**src/rtl/rf_wb_arb.sv**
```systemverilog
// rf_wb_arb: round-robin arbiter for the single register-file write port.
// Several writeback sources (ALU, load unit, mul/div) each present one request.
// Each cycle at most one request is granted. The granted write reaches the
// register file one cycle later as a single-cycle write.
// Ports:
//   clk, rst      - clock; synchronous active-high reset
//   req_valid     - per-requester write request
//   req_ready     - one-hot grant (combinational from req_valid, ptr, rst)
//   req_addr/data - packed per-requester destination register and data
//   write         - registered register-file write enable (never for x0)
//   rd_addr       - registered register-file write address
//   resdata       - registered register-file write data
//   wr_src        - registered index of the source on the port
//   conflict_cnt  - saturating count of cycles with >=2 valid requests
module rf_wb_arb #(
  parameter int unsigned NREQ = 3,
  parameter int unsigned DW   = 32,
  parameter int unsigned AW   = 5,
  parameter int unsigned SW   = 2,
  parameter int unsigned CNTW = 16
) (
  input  logic                 clk,
  input  logic                 rst,
  input  logic [NREQ-1:0]      req_valid,
  output logic [NREQ-1:0]      req_ready,
  input  logic [NREQ*AW-1:0]   req_addr,
  input  logic [NREQ*DW-1:0]   req_data,
  output logic                 write,
  output logic [AW-1:0]        rd_addr,
  output logic [DW-1:0]        resdata,
  output logic [SW-1:0]        wr_src,
  output logic [CNTW-1:0]      conflict_cnt
);

  localparam int unsigned PW = (NREQ > 1) ? $clog2(NREQ) : 1;

  logic [PW-1:0]   r_ptr;
  logic            r_write;
  logic [AW-1:0]   r_addr;
  logic [DW-1:0]   r_data;
  logic [SW-1:0]   r_src;
  logic [CNTW-1:0] r_cnt;

  logic            w_found;
  logic [PW-1:0]   w_gnt;
  logic [PW:0]     w_sum;
  logic [PW:0]     w_idx;
  logic [AW-1:0]   w_gaddr;
  logic [DW-1:0]   w_gdata;
  logic [PW-1:0]   w_nptr;
  logic            w_xfer;
  logic            w_multi;

  // Round-robin search starting at r_ptr, wrapping modulo NREQ.
  always_comb begin
    w_found = 1'b0;
    w_gnt   = '0;
    w_sum   = '0;
    w_idx   = '0;
    for (int k = 0; k < NREQ; k++) begin
      w_sum = {1'b0, r_ptr} + (PW+1)'(k);
      w_idx = (w_sum >= (PW+1)'(NREQ)) ? (w_sum - (PW+1)'(NREQ)) : w_sum;
      if (!w_found && req_valid[w_idx[PW-1:0]]) begin
        w_found = 1'b1;
        w_gnt   = w_idx[PW-1:0];
      end
    end
  end

  // Payload mux for the granted requester.
  always_comb begin
    w_gaddr = '0;
    w_gdata = '0;
    for (int k = 0; k < NREQ; k++) begin
      if (w_gnt == PW'(k)) begin
        w_gaddr = req_addr[k*AW +: AW];
        w_gdata = req_data[k*DW +: DW];
      end
    end
  end

  assign w_xfer  = w_found && !rst;
  assign w_nptr  = ({1'b0, w_gnt} == (PW+1)'(NREQ - 1)) ? '0 : PW'(w_gnt + 1'b1);
  // Clearing the lowest set bit leaves something iff two or more are set.
  assign w_multi = |(req_valid & (req_valid - NREQ'(1)));

  assign req_ready = w_xfer ? (NREQ'(1) << w_gnt) : '0;

  always_ff @(posedge clk) begin
    if (rst) begin
      r_ptr   <= '0;
      r_write <= 1'b0;
      r_addr  <= '0;
      r_data  <= '0;
      r_src   <= '0;
      r_cnt   <= '0;
    end else begin
      // Writes to x0 are accepted but suppressed at the port.
      r_write <= w_xfer && (w_gaddr != '0);
      if (w_xfer) begin
        r_addr <= w_gaddr;
        r_data <= w_gdata;
        r_src  <= SW'(w_gnt);
        r_ptr  <= w_nptr;
      end
      if (w_multi && (r_cnt != '1)) begin
        r_cnt <= r_cnt + 1'b1;
      end
    end
  end

  assign write        = r_write;
  assign rd_addr      = r_addr;
  assign resdata      = r_data;
  assign wr_src       = r_src;
  assign conflict_cnt = r_cnt;

endmodule

```
**config.mk**
```make
export PLATFORM = ihp-sg13g2
export DESIGN_NAME = rf_wb_arb
export DESIGN_NICKNAME = d
export VERILOG_FILES = /design/src/rtl/rf_wb_arb.sv
export SDC_FILE = /design/constraint.sdc
export NUM_CORES = 1
export LEC_CHECK = 0
export BUFFER_PORTS_ARGS = -buffer_cell sg13g2_buf_1
export CORE_ASPECT_RATIO = 2
export CORE_MARGIN = 20
export CORE_UTILIZATION = 43
export CTS_CLUSTER_SIZE = 8
export DETAILED_ROUTE_END_ITERATION = 7
export PLACE_DENSITY = 0.87
export SETUP_SLACK_MARGIN = 0.4
export SYNTH_ARGS = -nofsm -noshare
export SYNTH_HDL_FRONTEND = slang
export SYNTH_SLANG_ARGS = --single-unit
```
**constraint.sdc**
```tcl
create_clock -name clk -period 2.2 [get_ports clk]
set_clock_uncertainty 0.1 [all_clocks]
set_input_delay 0.33 -clock clk [delete_from_list [all_inputs] [get_ports clk]]
set_output_delay 0.33 -clock clk [all_outputs]
set_load 0.01 [all_outputs]
```
==> impl_metrics.yaml, run 1 <==
run_status:
  outcome: "complete, but fails checks"
  failed_checks: "max-fanout violations"
grt:
  antenna_found_initial: 0
  grt_usage_pct: 9.55
  grt_pass1_vias: 3136
  grt_first_pass_wirelength_mm: 23.1
  grt_max_degree: 17
  grt_overflow: 0
pwr:
  leakage_nw: 292
  vdd_ir_drop_max_uv: 7810
  power_density_nw_per_um2: 431
  p_int_mw: 2.70
  p_switching_mw: 0.599
  comb_power_share_pct: 8.5
  pwr-share-clk_pct: 45.4
  pwr-share-seq_pct: 46.1
  switching_share_pct: 18.1
  power.total_mw: 3.30
sta:
  tightest_slew_ns: 0.249
  tns_ns: 0
  final.period_utilization_pct: 80.7
  max_freq_mhz: 564
  slew_violations: 0
  rsz0062_at_grt: "yes"
  setup_violations: 0
  drv_fanout: 1
  final_hold_viol_count: 0
  maxSlewHeadroom_pct: 90.1
  fin_crit_ns: 1.77
  fin_ws_ns: 0.426
critical_path:
  crit_required_ns: 1.77
  timing.rr.end: "resdata[17]$_SDFFE_PP0P_"
  r2r_slack_ns: 0.60
  critical_path.endpoint_type: "primary output"
  r2r-start: "wr_src[0]$_SDFFE_PP0P_"
  arrival_ns: 1.34
  cp_max_fo: 8
  reg2reg_depth: 7
  start_kind: "register"
  timing_worst_setup_path_type: "reg2out"
  crit_end: "req_ready[2]"
  startpoint: "wr_src[0]$_SDFFE_PP0P_"
logic_synthesis:
  ys.flop_type: "dfrbpq_1"
  synth_compound_area_share_pct: 26.0
  synthMuxAreaShare_pct: 0
  synth_cell_type_count: 27
  synth-warning-count: 1
  synth_comb_area_leader: "compound AO/OA/AOI/OAI gates"
  yosysSeqAreaShare_pct: 54.2
  ys_seq_elements: 57
  synth_xor_area_share_pct: 1.97
  synth.avg_cell_area_um2: 17.2
  netlist_area_um2: 5160
  synthCells: 299
  synth-simple-area-share_pct: 13.1
drt:
  dr.pass1.iters: 4
  via_count: 3188
  wl_metal3_mm: 6.16
  metal2Wirelength_mm: 8.91
  finalWirelength_mm: 15.8
  drc_errors: 0
  avgViaCountPerCell: 5.67
  drt_iter0_drc: 179
  metal4_length_um: 720
  routedWlPerCell_um: 28.1
  route.antenna.remaining_nets: 0
clock_network:
  clk_latency_ns: 0.29
  cts_sinks: 57
  cts_made_buffers: 17
  htree_levels: 4
  clockBufferDepth: 2
  postCtsHoldBufs: 0
  clockRootBuffer: "buf_8"
  clk_pin_slew_ns: 0.03
  cts_tree: "done"
die:
  die-area_um2: 22900
  n_tap_cell: 0
  io_pins: 175
  die_width_um: 117
  rows: 40
  die_height_um: 195
  coreArea_um2: 11600
  initial_utilization_pct: 44.4
placed_design:
  post-place-ws_ns: 0.313
  hpwlAfterDp_mm: 12.8
  portBuffers: 174
  place_congestion: 0.622
  dpl.cell_count: 531
layout:
  final_cells: 562
  antenna_cells: 0
  syn2layout_area_growth_pct: 48.7
  drive_gt1_share_pct: 4.27
  nets: 673
hold_path:
  hold_path_class: "in2reg"
run:
  drv_cap: 0
[cell usage after synthesis (all sizes together), types with 5 or more instances]
cell / instances / area share (%)
nor2: 12 / 1.7
inv: 6 / 0.63
nand3: 6 / 1.1
a21o: 15 / 3.7
a21oi: 16 / 2.8
and4: 5 / 1.4
nand2: 21 / 3.0
o21ai: 34 / 6.0
dfrbpq: 57 / 54
and2: 11 / 1.9
buf: 25 / 3.9
xor2: 5 / 1.4
a22oi: 59 / 12
[layout by cell type (no fill, tap or decap)]
| cell | n |
|---|---|
| dfrbpq_1 | 57 |
| buf_8 | 1 |
| buf_1 | 205 |
| inv_1 | 13 |
| nand3b_1 | 1 |
| nand2_1 | 21 |
| or2_2 | 1 |
| a21oi_1 | 15 |
| nand3_1 | 6 |
| xor2_1 | 5 |
| buf_16 | 16 |
| a221oi_1 | 4 |
| a22oi_1 | 59 |
| buf_2 | 3 |
| nor3_1 | 4 |
| a21oi_2 | 1 |
| and4_1 | 4 |
| nor2_1 | 12 |
| and2_1 | 10 |
| o21ai_1 | 34 |
| and4_2 | 1 |
| and3_1 | 4 |
| a21o_1 | 15 |
| tiehi | 57 |
| xnor2_1 | 2 |
| nor2b_1 | 4 |
| nand2b_1 | 1 |
| or2_1 | 2 |
| and2_2 | 1 |
| nand4_1 | 3 |
[critical path: stages, from the launching register on]
cell and delay (ns):
dfrbpq_1 0.22, nand2b_1 0.13, a21o_1 0.14, a21oi_2 0.17
buf_2 0.18, and2_1 0.12, buf_1 0.10
[sequential cells by signal (all words and copies together), names as in the netlist]
register      flops
r_ptr             1
conflict_cnt     16
resdata          32
rd_addr           5
write             1
wr_src            2
[area by class of cell]
type	count	area, um2
Inverter	6	32.7
Tie cell	57	414
Timing Repair Buffer	208	1520
Sequential cell	57	2790
Fill cell	595	3940
Multi-Input combinational cell	210	2130
Clock buffer	17	749
Clock inverter	7	38.1
[through the flow]
stage / util, % / cell area [um2] / hold WS [ns]
2_1_floorplan: - / 5560 / 0.187
3_3_place_gp: 58.8 / 6820 / 0.170
3_5_place_dp: 58.8 / 6820 / 0.177
4_1_cts: 65.7 / 7620 / 0.125
5_1_grt: 66.0 / 7670 / 0.129
6_report: 66.0 / 7670 / 0.140
[cell families (layout without fill, tap and decap cells)]
| kind of cell | count (synthesis) | count (layout) |
|---|---|---|
| compound gates | 128 | 128 |
| simple gates | 75 | 75 |
| flops | 57 | 57 |
| buf+inv | 31 | 238 |
| xor+xnor | 7 | 7 |
| other cells | 1 | 57 |
[per-layer routing]
metal	track usage (%)	up-vias	share of wire (%)
Metal5	0	-	0.025
Metal4	0.428	3	4.6
Metal3	12.9	120	39
Metal2	26.6	1437	56
Metal1	-	1628	-
[worst min-delay path by stage]
stage	slack [ns]	end	cells past startpoint	from
CTS	0.13	resdata[12]$_SDFFE_PP0P_	3	req_data[76]
global placement	0.17	rd_addr[3]$_SDFFE_PP0P_	2	rd_addr[3]$_SDFFE_PP0P_
global route	0.13	resdata[12]$_SDFFE_PP0P_	3	req_data[76]
floorplan	0.19	rd_addr[3]$_SDFFE_PP0P_	2	rd_addr[3]$_SDFFE_PP0P_
finish	0.14	resdata[12]$_SDFFE_PP0P_	3	req_data[76]
detailed placement	0.18	rd_addr[2]$_SDFFE_PP0P_	2	rd_addr[2]$_SDFFE_PP0P_
[power groups by stage]
stage / sequential (mW) / clock [mW] / combinational [mW]
2_1_floorplan: 1.54 / 0 / 0.122
3_3_place_gp: 1.53 / 0 / 0.262
3_5_place_dp: 1.53 / 0 / 0.271
4_1_cts: 1.52 / 1.52 / 0.275
5_1_grt: 1.53 / 1.56 / 0.310
6_report: 1.52 / 1.50 / 0.281
[what timing repair did]
item,4_1_cts,5_1_grt
gates resized for setup,1,1
setup endpoints to repair,2,10
setup buffers,1,6
endpoints found under the hold margin,0,0
pin swaps,1,1
cloned,0,0
No activity file was read; power rests on OpenSTA's default activity.
==> run 2: changes to the inputs <==
CORE_UTILIZATION = 42   (was 43)
PLACE_DENSITY = 0.88   (was 0.87)
clock period = 1.5 ns   (was 2.2 ns; I/O delays follow)
==> run 2 against run 1 <==
Via count increased by 9.1%. Largest cell class unchanged. Die area increased by 1.7%. First-iteration DRC count rose by 40%. Register-to-register slack worse by 0.54 ns. Critical path depth unchanged. Clock power grew 50%. Setup slack got worse by 0.39 ns. Sequential power grew 47%. Flip-flop and latch count stayed put. Critical path type unchanged. Sequential share of layout area is 3.8 points lower. Clock-buffer cell count increased by 6. The flow still finishes with violations (max-fanout violations).
==> impl_metrics.yaml, run 2 (same netlist as run 1, synthesis figures left out) <==
critical_path:
  startpoint: "wr_src[0]$_SDFFE_PP0P_"
  reg2reg_depth: 11
  timing_worst_setup_path_type: "reg2out"
  crit_required_ns: 1.17
  start_kind: "register"
  critPathSlowestCell: "dfrbpq_2"
  crit_end: "req_ready[2]"
  timing.rr.end: "resdata[28]$_SDFFE_PP0P_"
  r2r_slack_ns: 0.06
  r2r-start: "wr_src[0]$_SDFFE_PP0P_"
  slowest_delay_ns: 0.20
  cp_max_fo: 5
  arrival_ns: 1.14
  critical_path.endpoint_type: "primary output"
  crit_chain: "nand2b_1 -> a21o_1 -> a21oi_2 -> buf_8 -> and2_1 -> buf_2"
sta:
  maxSlewHeadroom_pct: 91.3
  final.period_utilization_pct: 97.4
  setup_violations: 0
  final_hold_viol_count: 0
  max_freq_mhz: 685
  slew_violations: 0
  drv_fanout: 1
  fin_crit_ns: 1.46
  rsz0062_at_grt: "yes"
  tightest_slew_ns: 0.217
pwr:
  power.total_mw: 5.03
  vdd_ir_drop_max_uv: 11900
  power_density_nw_per_um2: 584
  leakage_nw: 269
clock_network:
  cts_sinks: 57
  clk_latency_ns: 0.29
  clk_pin_slew_ns: 0.03
  clockBufferDepth: 2
  htree_levels: 4
  postCtsHoldBufs: 0
  cts_made_buffers: 17
  cts_tree: "done"
  clockRootBuffer: "buf_8"
hold_path:
  hold_path_class: "in2reg"
layout:
  drive_gt1_share_pct: 15.4
  final_cell_mix: "buf_1 (214), a22oi_1 (59), tiehi (57), dfrbpq_1 (44), o21ai_1 (34)"
  antenna_cells: 0
  utilization_pct: 73.4
  syn2layout_area_growth_pct: 67.3
  layout_commonest_cell: "buf_1"
  largest_reg_flops: 32
  nets: 717
die:
  coreArea_um2: 11800
  initial_utilization_pct: 43.9
  rows: 40
  die_width_um: 118
  n_tap_cell: 0
  die_height_um: 197
  io_pins: 175
  die-area_um2: 23300
run:
  drv_cap: 0
grt:
  antenna_found_initial: 0
  grt_usage_pct: 10.2
  grt_max_degree: 17
  grt_overflow: 0
  grt_pass1_vias: 3386
  grt_first_pass_wirelength_mm: 25.4
run_status:
  outcome: "complete, but fails checks"
  failed_checks: "max-fanout violations"
placed_design:
  hpwlAfterDp_mm: 13.0
  place_congestion: 0.587
  portBuffers: 174
drt:
  drt_iter0_drc: 250
  drc_errors: 0
  dr.pass1.iters: 4
  finalWirelength_mm: 17.6
  route.antenna.remaining_nets: 0
  via_count: 3477
  routedWlPerCell_um: 28.8
  avgViaCountPerCell: 5.68
[run 2: report_power, final]
group | total, mW | switching (mW) | internal [mW]
registers | 2.23 | 0.0330 | 2.20
logic | 0.552 | 0.284 | 0.268
clock network | 2.25 | 0.603 | 1.65
total | 5.03 | 0.920 | 4.11
[run 2: worst max-delay path: cells and delay by family (launching register included)]
| family | cells | cell delay [ns] |
|---|---|---|
| flops | 1 | 0.20 |
| compound gates | 2 | 0.25 |
| simple gates | 2 | 0.20 |
| buf+inv | 2 | 0.20 |
[run 2: what timing repair did]
item,4_1_cts,5_1_grt
setup endpoints to repair,59,61
pin swaps,55,24
cloned,0,0
gates resized for setup,52,23
setup buffers,36,8
endpoints found under the hold margin,0,0
[run 2: cell type report]
class,count,area (um2)
Fill cell,533,3130
Sequential cell,57,2820
Timing Repair Buffer,252,2340
Multi-Input combinational cell,210,2190
Clock buffer,23,793
Tie cell,57,414
Clock inverter,7,38.1
Inverter,6,32.7
[run 2: stage by stage]
stage	setup WS [ns]	std cells	hold WS [ns]	setup TNS (ns)	area, um2
2_1_floorplan	0.207	355	0.187	0	5720
3_3_place_gp	0.0548	538	0.173	0	7000
3_5_place_dp	-0.00673	538	0.178	-0.00797	7000
4_1_cts	0.0528	604	0.0276	0	8430
5_1_grt	-0.0329	612	0.0322	-0.100	8630
6_report	0.0392	612	0.0443	0	8630
[run 2: metal layers]
layer   wire length (um)  vias to the layer above  GRT usage (%)
Metal5                13                        -              0
Metal4              1100                        2          0.202
Metal3              6250                      174           12.8
Metal2             10300                     1581           30.0
Metal1                 -                     1720              -
[run 2: how the worst min path moves through the flow]
stage | from | end | cells past startpoint
2_1_floorplan | rd_addr[3]$_SDFFE_PP0P_ | rd_addr[3]$_SDFFE_PP0P_ | 2
3_3_place_gp | rd_addr[2]$_SDFFE_PP0P_ | rd_addr[2]$_SDFFE_PP0P_ | 2
3_5_place_dp | rd_addr[0]$_SDFFE_PP0P_ | rd_addr[0]$_SDFFE_PP0P_ | 2
4_1_cts | req_data[75] | resdata[11]$_SDFFE_PP0P_ | 3
5_1_grt | req_data[77] | resdata[13]$_SDFFE_PP0P_ | 3
6_report | req_data[75] | resdata[11]$_SDFFE_PP0P_ | 3
==> run 3: changes to the inputs <==
SETUP_SLACK_MARGIN = 0.05   (was 0.4)
==> run 3 against run 2 <==
The flow still finishes with violations (max-fanout violations). Die area did not move. Clock-buffer cell count is 6 lower. Sequential power is essentially flat. Via count decreased by 6.5%. Sequential share of layout area increased by 2.5 points. Core utilization down 5.7 points. Register-to-register slack improved by 0.05 ns. Critical path depth unchanged. Cell area shrank 7.7%. Critical path type unchanged. Critical endpoint unchanged. Largest power group is now sequential cells.
==> impl_metrics.yaml, run 3 (same netlist as run 1, synthesis figures left out) <==
run_status:
  outcome: "complete, but fails checks"
  failed_checks: "max-fanout violations"
placed_design:
  place_congestion: 0.601
  hpwlAfterDp_mm: 13.2
  portBuffers: 174
  dpl_cell_area_um2: 7050
  post-place-ws_ns: -0.0136
  dpl.cell_count: 541
sta:
  final_hold_viol_count: 0
  fin_crit_ns: 1.44
  rsz0062_at_grt: "yes"
  max_freq_mhz: 694
  slew_violations: 0
  drv_fanout: 1
  tightest_slew_ns: 0.254
  final.period_utilization_pct: 96.1
  fin_ws_ns: 0.0592
  maxSlewHeadroom_pct: 89.9
  hold_ws_ns: 0.0331
  setup_violations: 0
clock_network:
  clk_latency_ns: 0.29
  cts_made_buffers: 17
  htree_levels: 4
  cts_sinks: 57
  clockRootBuffer: "buf_8"
  cts_tree: "done"
  postCtsHoldBufs: 0
  clockBufferDepth: 2
  clk_pin_slew_ns: 0.03
drt:
  drt_iter0_drc: 209
  metal2Wirelength_mm: 9.28
  wl_metal3_mm: 5.97
  route.antenna.remaining_nets: 0
  finalWirelength_mm: 16.1
  via_count: 3250
  drc_errors: 0
  metal4_length_um: 817
  dr.pass1.iters: 4
  avgViaCountPerCell: 5.65
  routed.top_layer: "Metal5"
  routedWlPerCell_um: 28.0
die:
  die-area_um2: 23300
  die_width_um: 118
  die_height_um: 197
  n_tap_cell: 0
  rows: 40
  initial_utilization_pct: 43.9
  io_pins: 175
  coreArea_um2: 11800
critical_path:
  critPathSlowestCell: "dfrbpq_2"
  critical_path.endpoint_type: "primary output"
  start_kind: "register"
  crit_required_ns: 1.17
  arrival_ns: 1.12
  slowest_delay_ns: 0.20
  reg2reg_depth: 8
  crit_chain: "nand2b_1 -> a21o_1 -> a21oi_2 -> buf_8 -> and2_1 -> buf_2"
  cp_max_fo: 5
  timing_worst_setup_path_type: "reg2out"
layout:
  finalInstanceArea_um2: 7960
  utilization_pct: 67.7
  final_cells: 575
  num-fill-cells: 574
  syn2layout_area_growth_pct: 54.3
  layout_commonest_cell: "buf_1"
  final_cell_mix: "buf_1 (201), a22oi_1 (59), tiehi (57), dfrbpq_1 (54), o21ai_1 (34)"
  nets: 686
  drive_gt1_share_pct: 8.00
  antenna_cells: 0
  largest_reg_flops: 32
hold_path:
  hold_path_class: "in2reg"
  hold_depth: 3
pwr:
  leakage_nw: 294
  power_density_nw_per_um2: 613
  vdd_ir_drop_max_uv: 12800
grt:
  grt_overflow: 0
  grt_max_degree: 17
  grt_first_pass_wirelength_mm: 23.5
  grt_usage_pct: 9.62
  antenna_found_initial: 0
  grt_pass1_vias: 3117
run:
  drv_cap: 0
==> run 3: cell count changes in the layout (fill, tap and decap cells not counted), moves of 4 or more <==
cell / change
a21oi_2: -6
buf_2: -12
buf_16: -5
dfrbpq_1: +10
a21oi_1: +6
buf_8: -6
nand2_2: -4
dfrbpq_2: -10
nand2_1: +4
buf_1: -13
==> run 3: final cells by class <==
| class | instances | area [um2] | area share [%] |
|---|---|---|---|
| Sequential cell | 57 | 2800 | 35.2 |
| Tie cell | 57 | 414 | 5.20 |
| Clock inverter | 7 | 38.1 | 0.479 |
| Inverter | 6 | 32.7 | 0.410 |
| Clock buffer | 17 | 749 | 9.42 |
| Timing Repair Buffer | 221 | 1800 | 22.6 |
| Multi-Input combinational cell | 210 | 2130 | 26.8 |
==> run 3: worst paths after layout <==
kind,slack (ns),to,from
setup / recovery,0.06,req_ready[2],wr_src[0]$_SDFFE_PP0P_
hold / removal,0.03,resdata[16]$_SDFFE_PP0P_,req_data[16]
setup reg to reg,0.11,write$_SDFF_PP0_,wr_src[0]$_SDFFE_PP0P_
hold reg to reg,0.18,rd_addr[0]$_SDFFE_PP0P_,rd_addr[0]$_SDFFE_PP0P_
==> run 3: critical path, delay by kind of cell, from the launching register on <==
| family | cells | cell delay, ns |
|---|---|---|
| buf+inv | 2 | 0.20 |
| simple gates | 2 | 0.20 |
| flops | 1 | 0.20 |
| compound gates | 2 | 0.22 |
==> run 3: metal layers <==
| metal | vias up | global-route usage [%] |
|---|---|---|
| Metal5 | - | 0 |
| Metal4 | 3 | 0.202 |
| Metal3 | 118 | 12.0 |
| Metal2 | 1478 | 28.3 |
| Metal1 | 1651 | - |
==> run 3: power by group <==
group	internal, mW	switching [mW]
Sequential	2.19	0.0352
Clock	1.61	0.584
Combinational	0.201	0.255
Total	4.00	0.874
==> run 3: per-stage QoR <==
| stage | total power [mW] | TNS, ns |
|---|---|---|
| 2_1_floorplan | 2.44 | 0 |
| 3_3_place_gp | 2.66 | 0 |
| 3_5_place_dp | 2.68 | -0.0419 |
| 4_1_cts | 4.89 | 0 |
| 5_1_grt | 5.03 | -0.0334 |
| 6_report | 4.87 | 0 |
==> run 3: what timing repair did <==
item,CTS,global route
setup buffers,4,6
endpoints found under the hold margin,0,0
resized for setup,8,4
pin swaps,2,4
endpoints found under the setup margin,7,20
